===== src/rtl/wb_load_unit.sv =====
// Load writeback unit. Keeps an in-order FIFO of outstanding load descriptors,
// formats returning load data, and shares a registered register-file write port.
module wb_load_unit #(
    parameter  int XLEN  = 32,
    parameter  int DEPTH = 4,
    localparam int OW    = $clog2(XLEN/8),
    localparam int PW    = $clog2(DEPTH)
) (
    input  logic            clk,
    input  logic            rst,
    input  logic            issue_valid,
    output logic            issue_ready,
    input  logic [4:0]      issue_rd,
    input  logic [2:0]      issue_funct3,
    input  logic [OW-1:0]   issue_offset,
    input  logic            mem_resp,
    input  logic [XLEN-1:0] mem_rdata,
    input  logic            alu_valid,
    output logic            alu_ready,
    input  logic [4:0]      alu_rd,
    input  logic [XLEN-1:0] alu_data,
    output logic            load_regfile,
    output logic [4:0]      rd_reg,
    output logic [XLEN-1:0] regfile_wdata,
    output logic [PW:0]     pending,
    output logic            resp_err
);

    localparam logic [2:0] F3_LB  = 3'b000;
    localparam logic [2:0] F3_LH  = 3'b001;
    localparam logic [2:0] F3_LW  = 3'b010;
    localparam logic [2:0] F3_LD  = 3'b011;
    localparam logic [2:0] F3_LBU = 3'b100;
    localparam logic [2:0] F3_LHU = 3'b101;
    localparam logic [2:0] F3_LWU = 3'b110;

    typedef struct packed {
        logic [4:0]    rd;
        logic [2:0]    funct3;
        logic [OW-1:0] offset;
    } desc_t;

    function automatic logic is_legal(input logic [2:0] f3);
        logic ok;
        case (f3)
            F3_LB, F3_LH, F3_LW, F3_LBU, F3_LHU: ok = 1'b1;
            F3_LD, F3_LWU:                       ok = (XLEN == 64);
            default:                             ok = 1'b0;
        endcase
        return ok;
    endfunction

    function automatic logic [XLEN-1:0] format_load(
        input logic [2:0]      f3,
        input logic [OW-1:0]   off,
        input logic [XLEN-1:0] word
    );
        logic [OW-1:0]   lane;
        logic [XLEN-1:0] sh;
        logic [XLEN-1:0] res;
        // Lane start is the offset aligned down to the access size.
        case (f3)
            F3_LB, F3_LBU:        lane = off;
            F3_LH, F3_LHU:        lane = off & ~OW'(1);
            F3_LD:                lane = '0;
            default:              lane = off & ~OW'(3);
        endcase
        sh = word >> {lane, 3'b000};
        case (f3)
            F3_LB:   res = XLEN'($signed(sh[7:0]));
            F3_LBU:  res = XLEN'(sh[7:0]);
            F3_LH:   res = XLEN'($signed(sh[15:0]));
            F3_LHU:  res = XLEN'(sh[15:0]);
            F3_LWU:  res = XLEN'(sh[31:0]);
            F3_LD:   res = sh;
            default: res = XLEN'($signed(sh[31:0]));
        endcase
        return res;
    endfunction

    // NOTE: descriptor storage has no reset; only pointers and count define validity.
    desc_t fifo_q [DEPTH];

    logic [PW-1:0]   wr_ptr_q, wr_ptr_d;
    logic [PW-1:0]   rd_ptr_q, rd_ptr_d;
    logic [PW:0]     count_q, count_d;
    logic            err_q, err_d;
    logic            we_q, we_d;
    logic [4:0]      rd_q, rd_d;
    logic [XLEN-1:0] wdata_q, wdata_d;

    logic  push, pop, drop;
    desc_t head, issue_desc;

    assign issue_ready = (count_q != (PW+1)'(DEPTH));
    assign alu_ready   = !mem_resp;
    assign push        = issue_valid && issue_ready;
    assign pop         = mem_resp && (count_q != '0);
    assign drop        = mem_resp && (count_q == '0);
    assign head        = fifo_q[rd_ptr_q];

    // Unsupported load types are queued as lw so the response still retires.
    always_comb begin
        issue_desc.rd     = issue_rd;
        issue_desc.funct3 = is_legal(issue_funct3) ? issue_funct3 : F3_LW;
        issue_desc.offset = issue_offset;
    end

    // NOTE: every combinational output gets a default first so no latch is inferred.
    always_comb begin
        wr_ptr_d = push ? wr_ptr_q + PW'(1) : wr_ptr_q;
        rd_ptr_d = pop  ? rd_ptr_q + PW'(1) : rd_ptr_q;
        count_d  = count_q;
        case ({push, pop})
            2'b10:   count_d = count_q + (PW+1)'(1);
            2'b01:   count_d = count_q - (PW+1)'(1);
            default: count_d = count_q;
        endcase

        err_d = err_q | drop | (push && !is_legal(issue_funct3));

        we_d    = 1'b0;
        rd_d    = rd_q;
        wdata_d = wdata_q;
        if (pop) begin
            if (head.rd != '0) begin
                we_d    = 1'b1;
                rd_d    = head.rd;
                wdata_d = format_load(head.funct3, head.offset, mem_rdata);
            end
        end else if (alu_valid && alu_ready && (alu_rd != '0)) begin
            we_d    = 1'b1;
            rd_d    = alu_rd;
            wdata_d = alu_data;
        end
    end

    always_ff @(posedge clk) begin
        if (push) begin
            fifo_q[wr_ptr_q] <= issue_desc;
        end
    end

    // NOTE: sequential state uses non-blocking assignments so all registers update together.
    always_ff @(posedge clk or posedge rst) begin
        if (rst) begin
            wr_ptr_q <= '0;
            rd_ptr_q <= '0;
            count_q  <= '0;
            err_q    <= 1'b0;
            we_q     <= 1'b0;
            rd_q     <= '0;
            wdata_q  <= '0;
        end else begin
            wr_ptr_q <= wr_ptr_d;
            rd_ptr_q <= rd_ptr_d;
            count_q  <= count_d;
            err_q    <= err_d;
            we_q     <= we_d;
            rd_q     <= rd_d;
            wdata_q  <= wdata_d;
        end
    end

    assign load_regfile  = we_q;
    assign rd_reg        = rd_q;
    assign regfile_wdata = wdata_q;
    assign pending       = count_q;
    assign resp_err      = err_q;

endmodule


===== config.mk =====
export PLATFORM = ihp-sg13g2
export DESIGN_NAME = wb_load_unit
export DESIGN_NICKNAME = d
export VERILOG_FILES = /design/src/rtl/wb_load_unit.sv
export SDC_FILE = /design/constraint.sdc
export NUM_CORES = 1
export LEC_CHECK = 0
export BUFFER_PORTS_ARGS = -buffer_cell sg13g2_buf_1
export CELL_PAD_IN_SITES_DETAIL_PLACEMENT = 1
export CELL_PAD_IN_SITES_GLOBAL_PLACEMENT = 1
export CORE_UTILIZATION = 40
export CTS_BUF_LIST = sg13g2_buf_16
export CTS_CLUSTER_DIAMETER = 150
export CTS_CLUSTER_SIZE = 5
export DETAILED_ROUTE_END_ITERATION = 6
export PLACE_DENSITY = 0.73
export REMOVE_ABC_BUFFERS = 1
export SLEW_MARGIN = 40
export SYNTH_ARGS = -nofsm -noshare
export SYNTH_HDL_FRONTEND = slang
export SYNTH_SLANG_ARGS = --single-unit

===== constraint.sdc =====
create_clock -name clk -period 4.1 [get_ports clk]
set_clock_uncertainty 0.15 [all_clocks]
set_input_delay 0.615 -clock clk [delete_from_list [all_inputs] [get_ports clk]]
set_output_delay 0.615 -clock clk [all_outputs]
set_load 0.01 [all_outputs]

# After elaboration in Yosys (flattened, before gate mapping)
# Memories as Yosys holds them, arrays and structs flattened.
# Cells that the tools add are included.
dict set report classes {
  addsub 4
  mux 18
  n_eq_ne 11
  bitwise_logic 2
  n_shift 1
  n_reduce_logical 20
}
# cell count
set ops {}
lappend ops {{32-bit case mux with 4 select lines} 1}
lappend ops {{32-bit two-way mux} 3}
lappend ops {{32-bit by 5-bit >> shifter with 32-bit output} 1}
lappend ops {{5-bit two-way mux} 3}
lappend ops {{3-bit equality test, second input constant} 4}
lappend ops {{5-bit nonzero test} 2}
lappend ops {{3-bit logical NOT} 3}
lappend ops {{3-bit by 1-bit equality test with 1-bit output, second input constant} 2}
lappend ops {{1-bit logical AND} 6}
lappend ops {{1-bit two-way mux} 6}
lappend ops {{3-bit case mux with 2 select lines} 1}
lappend ops {{5-bit OR reduction} 1}
lappend ops {{2-bit by 1-bit adder with 2-bit output, second input constant} 2}
lappend ops {{2-bit two-way mux} 2}
lappend ops {{2-bit case mux with 2 select lines} 1}
lappend ops {{2-bit nonzero test} 2}
lappend ops {{2-bit OR reduction} 2}
lappend ops {{3-bit by 1-bit adder with 3-bit output, second input constant} 1}
lappend ops {{3-bit by 2-bit equality test with 1-bit output, second input constant} 1}
lappend ops {{3-bit two-way mux} 1}
lappend ops {{3-bit != test, second input constant} 1}
lappend ops {{3-bit nonzero test} 1}
lappend ops {{3-bit by 1-bit subtractor with 3-bit output, second input constant} 1}
lappend ops {{2-bit by 1-bit equality test with 1-bit output, second input constant} 1}
lappend ops {{other kinds (5)} 7}
dict set report word_totals {
  n_memories 1
  in_bits 84
  regBits 46
  wordCells 64
  out_inout_bits 44
  mem_bits_rw 40
}
# memory words width rd rd_ports_with_merged_regs wr line
set mem_list {}
lappend mem_list {fifo_q 4 10 1 0 1 82} ;# desc_t fifo_q [DEPTH];

# Depth between registers and ports, before layout
# Gate-level depths: netlist of the first run.
# An unclocked memory read counts as a cell.
dict set report logic_depth {
  depth_word 10
  depth_mapped 12
  mapped_depth_nobuf 7
}

# Worst setup path before layout of the first run
# No wires, ideal clock.
dict set report synth_timing {
  kind {input to register}
  from {input port alu_rd[2]}
  to {register rd_q[2], in the netlist rd_reg[2]}
  t_arrival_ps 1421
  slack_ps 2412
  path_buffers 3
  t_required_ps 3832
  setup_ps 118
  stages 8
  path_cell_list {or4_1 o21ai_1 and2_1 buf_4 inv_2 buf_4 buf_4 mux2_1}
}
dict set report synth_via {
  elab_chain_len 4
  word_cells_on_any_way 6
  classes_between {2 x mux; 4 x reduce/logical}
}
# item line
set synth_lines {}
lappend synth_lines {{from (decl)} 20} ;# input logic [4:0] alu_rd,
lappend synth_lines {{5-bit nonzero test} 131} ;# end else if (alu_valid && alu_ready && (alu_rd != '0)) begin
lappend synth_lines {{1-bit logical AND} 131}
lappend synth_lines {{2-bit nonzero test (no source line)} --}
lappend synth_lines {{2-bit AND reduction (no source line)} --}
lappend synth_lines {{to (signal assigned)} 160} ;# rd_q <= rd_d;
lappend synth_lines {{to (decl)} 89} ;# logic [4:0] rd_q, rd_d;
# Parallel ways exist; a longest one is shown, timed or not. The select of a mux whose other input is x is not followed.
# A chain may end at the register's enable or synchronous reset.

# Final worst setup path of the first run
dict set report layout_timing {
  from {register rd_ptr_q[0]}
  to {register wdata_q[13], in the netlist regfile_wdata[13]}
}
dict set report layout_via {
  elab_chain_len 10
  word_cells_on_any_way 17
  classes_between {4 x eq/ne; 1 x shift; 6 x mux; 5 x reduce/logical; 1 x memory}
}
# item line
set layout_lines {}
lappend layout_lines {{from (decl)} 85} ;# logic [PW-1:0] rd_ptr_q, rd_ptr_d;
lappend layout_lines {{from (signal assigned)} 156} ;# rd_ptr_q <= rd_ptr_d;
lappend layout_lines {{memory read 4 x 10 bit (*)} --}
lappend layout_lines {{3-bit equality test (tied with other cells)} {62, 69}}
lappend layout_lines {{2-bit OR reduction} 62} ;# case (f3)
lappend layout_lines {{2-bit case mux with 2 select lines} 62}
lappend layout_lines {{2-bit two-way mux} 126} ;# if (head.rd != '0) begin
lappend layout_lines {{2-bit two-way mux} 125} ;# if (pop) begin
lappend layout_lines {{32-bit by 5-bit >> shifter with 32-bit output} 68} ;# sh = word >> {lane, 3'b000};
lappend layout_lines {{32-bit case mux with 4 select lines} 69} ;# case (f3)
lappend layout_lines {{32-bit two-way mux} 126}
lappend layout_lines {{32-bit two-way mux} 125}
lappend layout_lines {{to (signal assigned)} 161} ;# wdata_q <= wdata_d;
lappend layout_lines {{to (decl)} 90} ;# logic [XLEN-1:0] wdata_q, wdata_d;
# Every way passes the cells marked *; elsewhere a longest branch is shown, timed or not. The select of a mux whose other input is x is not followed.

==> reports/metrics.cfg, run 1 <==
[outcome]
outcome = complete, but fails checks
violations = fanout limit

[sta]
fmax_mhz = 380
slew_violations = 0
hold_violations = 0
finalSetupTns_ns = 0
min_period_over_period_pct = 64.2
period_needed_ns = 2.63
relSlewSlack_pct = 73.9
worst_pin_slew_ns = 0.654
timing.hold.ws_ns = 0.130
drv_fanout = 1
grt_setup_unrepaired = no
finalSetupViolations = 0

[die]
core_area_um2 = 21200
die_area_um2 = 33400
tap_cells = 0
chipWidth_um = 183
fp-row-count = 38
ioPinCount = 128
start_util_pct = 41.3
die_h_um = 183

[clock_tree]
clockBufferDepth = 2
cts_sinks = 86
clock-root-buffer = buf_16
clk_pin_slew_worst_paths_ns = 0.02
holdBufCountCts = 0
clock_latency_ns = 0.21
cts_made_buffers = 17
cts_tree = done
htreeDepth = 4
postCtsSetupRepairBufs = 0
cts_resized = 0

[pwr]
p_comb_share_pct = 38.1
power_frac_seq_pct = 42.2
power_switching_share_pct = 29.9
p_int_w = 0.00314
clockPowerShare_pct = 19.7
ir_drop_mv = 5.81
p_leak_nw = 667
finalPower_w = 0.00448
p_per_area_nw_per_um2 = 423
p_switching_w = 0.00134

[critical_path]
end_kind = register
cp_slowest_cell = a221oi_1
critPathTopFamily = compound AO/OA/AOI/OAI gates
path_buf_inv = 2
worstPathArrival_ns = 2.56
crit_path_max_fanout = 8
crit_chain = buf_1, mux4_1, nand2b_1, a221oi_1, a221oi_1, buf_1, a21oi_2, o21ai_1
path_class = reg -> reg
cp_data_required_time_ns = 4.03
max_stage_delay_ns = 0.55
startpoint_type = register

[yosys]
syn_inst = 443
syn_avg_cell_area_um2 = 19.7
ys_ff_latch = 86
synth_cell_type_count = 36
synth-warning-count = 1
synth_top_cell_area_share_pct = 48.2
yosys.area.top_type = dfrbpq_1
synthesis.area_um2 = 8740
synth-seq-area-share_pct = 48.2
ys_top_cells_by_area = dfrbpq_1, mux2_1, mux4_1
synth_ff_type = dfrbpq_1

[drt]
drt_iter0_drc = 157
num_vias = 3814
wire_per_inst_um = 30.8
route.detailed.drc = 0
wirelength_mm = 19.8
via_per_inst = 5.92
firstDrtPassIters = 5
postRouteAntennaNets = 0

[place]
placed_area_um2 = 9760
gp_congestion = 0.491
port_buffers = 127
hpwl_mm = 16.3

[final_layout]
final_area_um2 = 10600
n_antenna_cell = 0
drive_gt1_share_pct = 6.37
synthToLayoutAreaGrowth_pct = 21.1
final_nets = 720
final_util_pct = 50.0
largest_reg_flops = 40

[run]
drv_cap = 0

[global_route]
track_usage_pct = 8.00
grt_pass1_wl_mm = 30.1
grt_max_degree = 17
antenna_found_initial = 0
grt-ovfl-total = 0
first_global_vias = 4191

[min_path]
hp-class = reg -> reg

==> cells in the final DEF (no fill, tap or decap), types with 8 or more instances in the layout <==
master,count
o21ai_1,66
or2_1,9
nand2_1,51
tiehi,40
a21oi_1,8
mux4_1,17
inv_1,23
buf_16,17
nand3_1,27
mux2_1,62
dfrbpq_1,86
a21oi_2,20
buf_1,174
==> per-layer routing <==
| layer | share of wire, % | GRT usage [%] | vias up | wire length, um |
|---|---|---|---|---|
| Metal3 | 44 | 12.4 | 43 | 8740 |
| Metal1 | - | - | 2007 | - |
| Metal4 | 2.0 | 0.0672 | 0 | 399 |
| Metal2 | 54 | 20.5 | 1764 | 10700 |
| Metal5 | 0 | 0 | - | 0 |
==> power groups by stage <==
stage | combinational, W | clock [W] | sequential, W
detailed placement | 0.00171 | 0 | 0.00190
global placement | 0.00167 | 0 | 0.00189
finish | 0.00171 | 0.000880 | 0.00189
floorplan | 0.00119 | 0 | 0.00191
CTS | 0.00172 | 0.000890 | 0.00190
global route | 0.00186 | 0.000926 | 0.00193
==> worst register-to-register path, stage delays in order (launching register included) <==
cell      delay (ns)
dfrbpq_1        0.27
buf_1           0.20
mux4_1          0.34
nand2b_1        0.33
a221oi_1        0.11
a221oi_1        0.55
buf_1           0.33
a21oi_2         0.11
o21ai_1         0.11
==> through the flow <==
stage,worst slack [ns],cells
floorplan,0.576,443
global placement,1.57,617
detailed placement,1.47,617
CTS,1.46,644
global route,1.33,644
finish,1.47,644
==> path summary, 6_finish.rpt <==
kind,start,end,slack (ns),cells after the start
setup / recovery,rd_ptr_q[0],regfile_wdata[13],1.47,8
setup reg to reg,rd_ptr_q[0],regfile_wdata[13],1.47,8
min in group asynchronous,rst,regfile_wdata[29],0.62,2
hold reg to reg,regfile_wdata[15],regfile_wdata[15],0.13,2
max in group asynchronous,rst,regfile_wdata[23],2.40,5
hold / removal,regfile_wdata[15],regfile_wdata[15],0.13,2
==> layout make-up <==
cell class                      instances  area, um2
Fill cell                            1422      10600
Clock inverter                         10       54.4
Tie cell                               40        290
Clock buffer                           17        771
Timing Repair Buffer                  174       1260
Sequential cell                        86       4210
Inverter                               14       78.0
Multi-Input combinational cell        303       3910
==> cell families (layout without fill, tap and decap cells) <==
kind of cell	count (synthesis)	after routing	share of synthesized area, %
simple gates	118	118	11.6
compound gates	99	99	11.8
flops	86	86	48.2
mux	79	79	20.3
buf+inv	53	215	6.95
xor+xnor	7	7	1.16
other cells	1	40	0.0830
==> synthesized netlist by cell type (6+ instances only) <==
library cell / number
buf_2: 7
or2_1: 9
inv_1: 13
buf_1: 20
a21oi_2: 20
a21oi_1: 8
dfrbpq_1: 86
mux4_1: 17
nand2_1: 51
mux2_1: 62
buf_8: 6
nor2b_1: 7
o21ai_1: 66
nand3_1: 27
Power figures use the tool's default switching activity.
==> run 2: changes to the inputs <==
--- a/config.mk
+++ b/config.mk
@@ -5,15 +5,16 @@
 export SDC_FILE = /design/constraint.sdc
 export NUM_CORES = 1
 export LEC_CHECK = 0
+export ABC_AREA = 1
 export BUFFER_PORTS_ARGS = -buffer_cell sg13g2_buf_1
 export CELL_PAD_IN_SITES_DETAIL_PLACEMENT = 1
 export CELL_PAD_IN_SITES_GLOBAL_PLACEMENT = 1
-export CORE_UTILIZATION = 40
+export CORE_UTILIZATION = 38
 export CTS_BUF_LIST = sg13g2_buf_16
 export CTS_CLUSTER_DIAMETER = 150
 export CTS_CLUSTER_SIZE = 5
 export DETAILED_ROUTE_END_ITERATION = 6
-export PLACE_DENSITY = 0.73
+export PLACE_DENSITY = 0.76
 export REMOVE_ABC_BUFFERS = 1
 export SLEW_MARGIN = 40
 export SYNTH_ARGS = -nofsm -noshare
==> constraint.sdc (replaced) <==
create_clock -name clk -period 2.2 [get_ports clk]
set_clock_uncertainty 0.15 [all_clocks]
set_input_delay 0.33 -clock clk [delete_from_list [all_inputs] [get_ports clk]]
set_output_delay 0.33 -clock clk [all_outputs]
set_load 0.01 [all_outputs]
==> run 2 against run 1 <==
Net effect:
- combinational power grew 82%
- final cell count grew 40%
- the flow still finishes with violations (fanout limit)
- utilization shrank 2.9 points
- wire length grew 19%
- hold slack gained 0.013 ns
- via count grew 33%
- maximum frequency grew 31%
- critical endpoint is now regfile_wdata[27]
- sequential power grew 82%
- clock-buffer cell count is the same
- non-clock buffer count grew 39
- power grew 83%
- largest cell class unchanged
- register-to-register slack lost 1.3 ns
==> reports/metrics.cfg, run 2 <==
[drt]
wire_per_inst_um = 26.2  ; -15%
num_vias = 5062  ; +33%
postRouteAntennaNets = 0  ; unchanged
drt_iter0_drc = 278  ; +77%
via_per_inst = 5.62  ; -5.0%
wirelength_mm = 23.6  ; +19%
firstDrtPassIters = 4  ; -1
route.detailed.drc = 0  ; unchanged

[yosys]
synthSimpleGateAreaFrac_pct = 25.3  ; +14 points
syn_inst = 663  ; +50%
synth-warning-count = 1  ; unchanged
synth_compound_area_share_pct = 14.9  ; +3.1 points
synth_mux_area_share_pct = 1.56  ; -19 points
ys_ff_latch = 86  ; unchanged
yosys.area.top_type = dfrbpq_1
synth_common_cells = nand2_1, a21oi_1, dfrbpq_1
syn_avg_cell_area_um2 = 14.0  ; -29%
synth_cell_type_count = 30  ; -17%
synth_xor_xnor_area_share_pct = 0.937  ; -0.23 points
synthesis.area_um2 = 9300  ; +6.4%
yosysMostFrequentCell = nand2_1
synth-seq-area-share_pct = 45.3  ; -2.9 points
synth_top_cell_area_share_pct = 45.3  ; -2.9 points
ys_top_cells_by_area = dfrbpq_1, nand2_1, a21oi_1
synth_comb_area_leader = simple AND/OR/NAND/NOR gates
synth_ff_type = dfrbpq_1

[clock_tree]
htreeDepth = 4  ; unchanged
clk_pin_slew_worst_paths_ns = 0.02  ; about the same
holdBufCountCts = 0  ; unchanged
clockBufferDepth = 2  ; unchanged
cts_made_buffers = 17  ; unchanged
cts_sinks = 86  ; unchanged
cts_tree = done
clock-root-buffer = buf_16
clock_latency_ns = 0.22  ; about the same

[pwr]
p_leak_nw = 761  ; +14%
ir_drop_mv = 17.7  ; +200%
p_per_area_nw_per_um2 = 720  ; +70%

[sta]
min_period_over_period_pct = 91.1  ; +27 points
drv_fanout = 1  ; unchanged
grt_setup_unrepaired = no
fmax_mhz = 499  ; +31%
hold_violations = 0  ; unchanged
period_needed_ns = 2.01  ; -0.627 ns
worst_pin_slew_ns = 0.265  ; -0.389 ns
finalSetupViolations = 0  ; unchanged
fin_ws_ns = 0.195  ; -1.27 ns
relSlewSlack_pct = 89.4  ; +16 points
slew_violations = 0  ; unchanged

[final_layout]
final_nets = 976  ; +36%
drive_gt1_share_pct = 7.67  ; +1.3 points
final_cell_mix = buf_1, nand2_1, inv_1, a21oi_1, dfrbpq_1
final_common_cell = buf_1
largest_reg_flops = 40  ; unchanged
synthToLayoutAreaGrowth_pct = 22.5
n_antenna_cell = 0  ; unchanged
final_util_pct = 47.1  ; -2.9 points

[place]
gp_congestion = 0.474  ; -3.4%
hpwl_mm = 19.2  ; +18%
port_buffers = 127  ; unchanged
post-place-ws_ns = 0.0770  ; -1.39 ns

[outcome]
violations = fanout limit
outcome = complete, but fails checks

[critical_path]
reg2reg_from = rd_ptr_q[0]
end_kind = register
reg2reg_setup_slack_ns = 0.19  ; -1.27 ns
reg2reg_depth = 15  ; +7
timing.rr.end = regfile_wdata[27]
startpoint_type = register
cp_data_required_time_ns = 2.15  ; -1.88 ns
worstPathArrival_ns = 1.95  ; -0.61 ns
path_class = reg -> reg
crit_path_max_fanout = 8  ; unchanged

[die]
fp-row-count = 41  ; +7.9%
die_area_um2 = 36600  ; +9.6%
ioPinCount = 128  ; unchanged
tap_cells = 0  ; unchanged
start_util_pct = 38.5  ; -2.8 points
chipWidth_um = 191  ; +4.7%
die_h_um = 191  ; +4.7%
core_area_um2 = 24200  ; +14%

[global_route]
track_usage_pct = 8.70  ; +0.70 points
gr-max-usage-layer = Metal2
grt-ovfl-total = 0  ; unchanged
grt_use_metal4_pct = 0.0731  ; +0.0059 points
grt_pass1_wl_mm = 36.5  ; +21%
antenna_found_initial = 0  ; unchanged
metal3_usage_pct = 12.6  ; +0.28 points
grt_max_degree = 17  ; unchanged
metal2_usage_pct = 23.3  ; +2.8 points
first_global_vias = 5269  ; +26%

[run]
drv_cap = 0  ; unchanged

[min_path]
min_path_cells = 3  ; +1
holdPathEnd = fifo_q[3][8]
hold_path_startpoint = issue_rd[3]
hp-class = in -> reg

## run 2: critical path, cell delays in order, from the launching register on
cell      delay [ns]
dfrbpq_2        0.24
buf_2           0.14
nand2_1         0.09
nand2_1         0.05
nor2b_1         0.05
nor2_2          0.15
a21oi_2         0.11
inv_2           0.05
buf_1           0.16
nand3_1         0.14
nand2_2         0.06
nand2_2         0.12
buf_1           0.17
nand3_1         0.08
nand2_1         0.07
nand2_1         0.04
## run 2: how the worst max path moves through the flow
stage               depth (start not counted)                 to   startpoint  slack (ns)
finish                                     15  regfile_wdata[27]  rd_ptr_q[0]        0.19
detailed placement                         13  regfile_wdata[21]  rd_ptr_q[0]        0.08
CTS                                        14  regfile_wdata[27]  rd_ptr_q[0]        0.05
global placement                           12  regfile_wdata[18]  rd_ptr_q[0]        0.23
global route                               15  regfile_wdata[27]  rd_ptr_q[0]        0.04
floorplan                                   8  regfile_wdata[10]     mem_resp       -0.83
## run 2: timing repair
item,CTS,global route
gates resized for setup,0,4
setup buffers,0,2
setup endpoints to repair,0,18
## run 2: area by class of cell
cell class,count,area [um2]
Clock inverter,10,54.4
Inverter,87,512
Multi-Input combinational cell,447,3970
Tie cell,40,290
Clock buffer,17,771
Timing Repair Buffer,213,1580
Fill cell,1823,12800
Sequential cell,86,4210
## run 2: cells by family after synthesis
family	count (synthesis)
and+or+nand+nor	285
buffers and inverters	129
xor gates and xnor gates	6
muxes	8
DFF	86
AOI/OAI and AO/OA	148
other	1
## run 2: power breakdown
| group | internal [W] | switching (W) |
|---|---|---|
| logic | 0.00114 | 0.00198 |
| clock network | 0.00113 | 0.000520 |
| registers | 0.00316 | 0.000276 |
## run 2: stage by stage
step	power, W	TNS (ns)	hold WS, ns	area (um2)	instances
6_report	0.00820	0	0.142	11400	900
2_1_floorplan	0.00535	-30.77	0.129	8980	660
3_3_place_gp	0.00638	0	0.133	10500	871
5_1_grt	0.00874	0	0.137	11400	900
4_1_cts	0.00824	0	0.124	11400	898
3_5_place_dp	0.00653	0	0.138	10500	871
## run 2: metal layers
layer	vias to the layer above	wire length, um	part of all wire [%]
Metal3	90	9720	41
Metal5	-	10	0.042
Metal2	2325	13300	56
Metal4	4	527	2.2
Metal1	2643	-	-
==> run 3: changes to the inputs <==
--- a/config.mk
+++ b/config.mk
@@ -9,14 +9,16 @@
 export BUFFER_PORTS_ARGS = -buffer_cell sg13g2_buf_1
 export CELL_PAD_IN_SITES_DETAIL_PLACEMENT = 1
 export CELL_PAD_IN_SITES_GLOBAL_PLACEMENT = 1
-export CORE_UTILIZATION = 38
+export CORE_UTILIZATION = 40
 export CTS_BUF_LIST = sg13g2_buf_16
 export CTS_CLUSTER_DIAMETER = 150
 export CTS_CLUSTER_SIZE = 5
 export DETAILED_ROUTE_END_ITERATION = 6
+export GPL_TIMING_DRIVEN = 0
 export PLACE_DENSITY = 0.76
 export REMOVE_ABC_BUFFERS = 1
 export SLEW_MARGIN = 40
 export SYNTH_ARGS = -nofsm -noshare
 export SYNTH_HDL_FRONTEND = slang
 export SYNTH_SLANG_ARGS = --single-unit
+export TNS_END_PERCENT = 30
==> constraint.sdc (replaced) <==
create_clock -name clk -period 2.4 [get_ports clk]
set_clock_uncertainty 0.15 [all_clocks]
set_input_delay 0.36 -clock clk [delete_from_list [all_inputs] [get_ports clk]]
set_output_delay 0.36 -clock clk [all_outputs]
set_load 0.01 [all_outputs]
==> run 3 against run 2 <==
Net effect:
- the flow still finishes with violations (fanout limit)
- power shrank 3.3%
- hold slack got worse by 0.0027 ns
- final area up 2.3%
- maximum frequency is 10% lower
- clock power decreased by 8%
- non-clock buffer count increased by 5
- global-route usage is 0.80 points higher
- final cell count increased by 0.56%
- critical path type unchanged
- largest power group is now combinational cells
==> reports/metrics.cfg, run 3 (synthesis results as in run 2) <==
[outcome]
outcome = complete, but fails checks
violations = fanout limit

[sta]
timing.hold.ws_ns = 0.140  ; -0.00269 ns
finalSetupViolations = 0  ; unchanged
min_period_over_period_pct = 93.1  ; +1.9 points
slew_violations = 0  ; unchanged
drv_fanout = 1  ; unchanged
hold_violations = 0  ; unchanged
period_needed_ns = 2.23  ; +0.229 ns
worst_pin_slew_ns = 0.288  ; +0.0225 ns
relSlewSlack_pct = 88.5  ; -0.90 points
fmax_mhz = 448  ; -10%

[critical_path]
reg2reg_setup_slack_ns = 0.17  ; -0.03 ns
cp_data_required_time_ns = 2.35  ; +0.20 ns
max_stage_delay_ns = 0.19  ; -0.05 ns
path_class = reg -> reg
cp_slowest_cell = dfrbpq_2
crit_start = rd_ptr_q[0]
crit_chain = buf_8, buf_8, inv_8, buf_4, nand2b_1, nand3_1, nand2_2, buf_8, nand3_1, buf_2, buf_2, buf_4, nand2_1, nand3_1, nand2_2, nand2_2, buf_2, buf_2, nand3_1, nand2_1, nand2_1
worstPathArrival_ns = 2.18  ; +0.23 ns
crit_path_max_fanout = 8  ; unchanged
reg2reg_from = rd_ptr_q[0]
startpoint_type = register
end_kind = register

[die]
die_area_um2 = 35100  ; -4.1%
tap_cells = 0  ; unchanged
die_h_um = 187  ; -2.1%
start_util_pct = 41.4  ; +3.0 points
fp-row-count = 39  ; -4.9%
core_area_um2 = 22400  ; -7.2%
chipWidth_um = 187  ; -2.1%
ioPinCount = 128  ; unchanged

[min_path]
hp-class = reg -> reg
hold_path_startpoint = rd_reg[4]

[drt]
firstDrtPassIters = 4  ; unchanged
route.detailed.drc = 0  ; unchanged
postRouteAntennaNets = 0  ; unchanged
via_per_inst = 5.65  ; +0.51%
wire_per_inst_um = 27.6  ; +5.1%
wirelength_mm = 24.9  ; +5.7%
num_vias = 5116  ; +1.1%
drt_iter0_drc = 267  ; -4.0%

[final_layout]
synthToLayoutAreaGrowth_pct = 25.3
drive_gt1_share_pct = 10.1  ; +2.4 points
n_antenna_cell = 0  ; unchanged
final_common_cell = buf_1
final_util_pct = 51.9  ; +4.8 points
final_cell_mix = buf_1, nand2_1, inv_1, a21oi_1, dfrbpq_1
final_nets = 981  ; +0.51%
largest_reg_flops = 40  ; unchanged

[pwr]
p_leak_nw = 642  ; -16%
p_per_area_nw_per_um2 = 681  ; -5.4%
finalPower_w = 0.00793  ; -3.3%
ir_drop_mv = 9.10  ; -48%

[global_route]
track_usage_pct = 9.50  ; +0.80 points
grt-ovfl-total = 0  ; unchanged
grt_max_degree = 17  ; unchanged
first_global_vias = 5403  ; +2.5%
antenna_found_initial = 0  ; unchanged
grt_pass1_wl_mm = 38.2  ; +4.8%

[clock_tree]
cts_tree = done
htreeDepth = 4  ; unchanged
clk_pin_slew_worst_paths_ns = 0.03  ; about the same
clockBufferDepth = 2  ; unchanged
cts_made_buffers = 17  ; unchanged
clock_latency_ns = 0.22  ; about the same
clock-root-buffer = buf_16
cts_sinks = 86  ; unchanged

[place]
port_buffers = 127  ; unchanged
hpwl_mm = 20.0  ; +4.4%
gp_congestion = 0.563  ; +19%

[run]
drv_cap = 0  ; unchanged

-- run 3: changes by cell type in the layout (fill, tap and decap cells not counted), moves of 3 or more --
cell,change
buf_8,+10
buf_2,+3
buf_4,+6
buf_1,-14
-- run 3: final cells by class --
type                    count  area, um2
fillers                  1665      10800
inverters                  87        512
clock inverters            10       54.4
tie cells                  40        290
multi-input cells         447       3970
repair buffers            218       1830
clock buffers              17        771
flip-flops and latches     86       4220
-- run 3: final timing paths --
path,end,cells after the start
hold / removal,rd_reg[4],2
min in group asynchronous,regfile_wdata[11],3
max in group asynchronous,regfile_wdata[4],4
hold reg to reg,rd_reg[4],2
setup reg to reg,regfile_wdata[27],21
setup / recovery,regfile_wdata[27],21
-- run 3: what timing repair did --
item,in CTS,in global routing
gates cloned,0,0
pin swaps,3,7
hold buffers,0,0
gates resized for setup,48,14
setup buffers,4,13
endpoints found under the setup margin,33,23
-- run 3: layer usage --
metal	vias up	wire, um	global-route usage, %
Metal1	2652	-	-
Metal2	2309	12800	23.8
Metal3	153	10800	14.8
Metal4	2	1320	0.490
Metal5	-	17	0
-- run 3: power breakdown --
part           internal, W  switching, W  total, W
combinational      0.00133       0.00198   0.00331
clock              0.00103      0.000472   0.00151
sequential         0.00290      0.000220   0.00312
total              0.00526       0.00267   0.00793
-- run 3: critical path: cells and delay by family (launching register included) --
kind | cells | cell delay, ns
simple gates | 11 | 0.74
flops | 1 | 0.19
buf+inv | 10 | 1.05
-- run 3: through the flow --
stage | area [um2] | instances | setup WS [ns] | TNS, ns
detailed placement | 10500 | 864 | -1.07 | -24.57
global route | 11600 | 905 | -0.0220 | -0.0220
floorplan | 8980 | 660 | -0.660 | -24.31
CTS | 11500 | 894 | 0.00609 | 0
finish | 11600 | 905 | 0.166 | 0
global placement | 9900 | 787 | -1.98 | -74.65
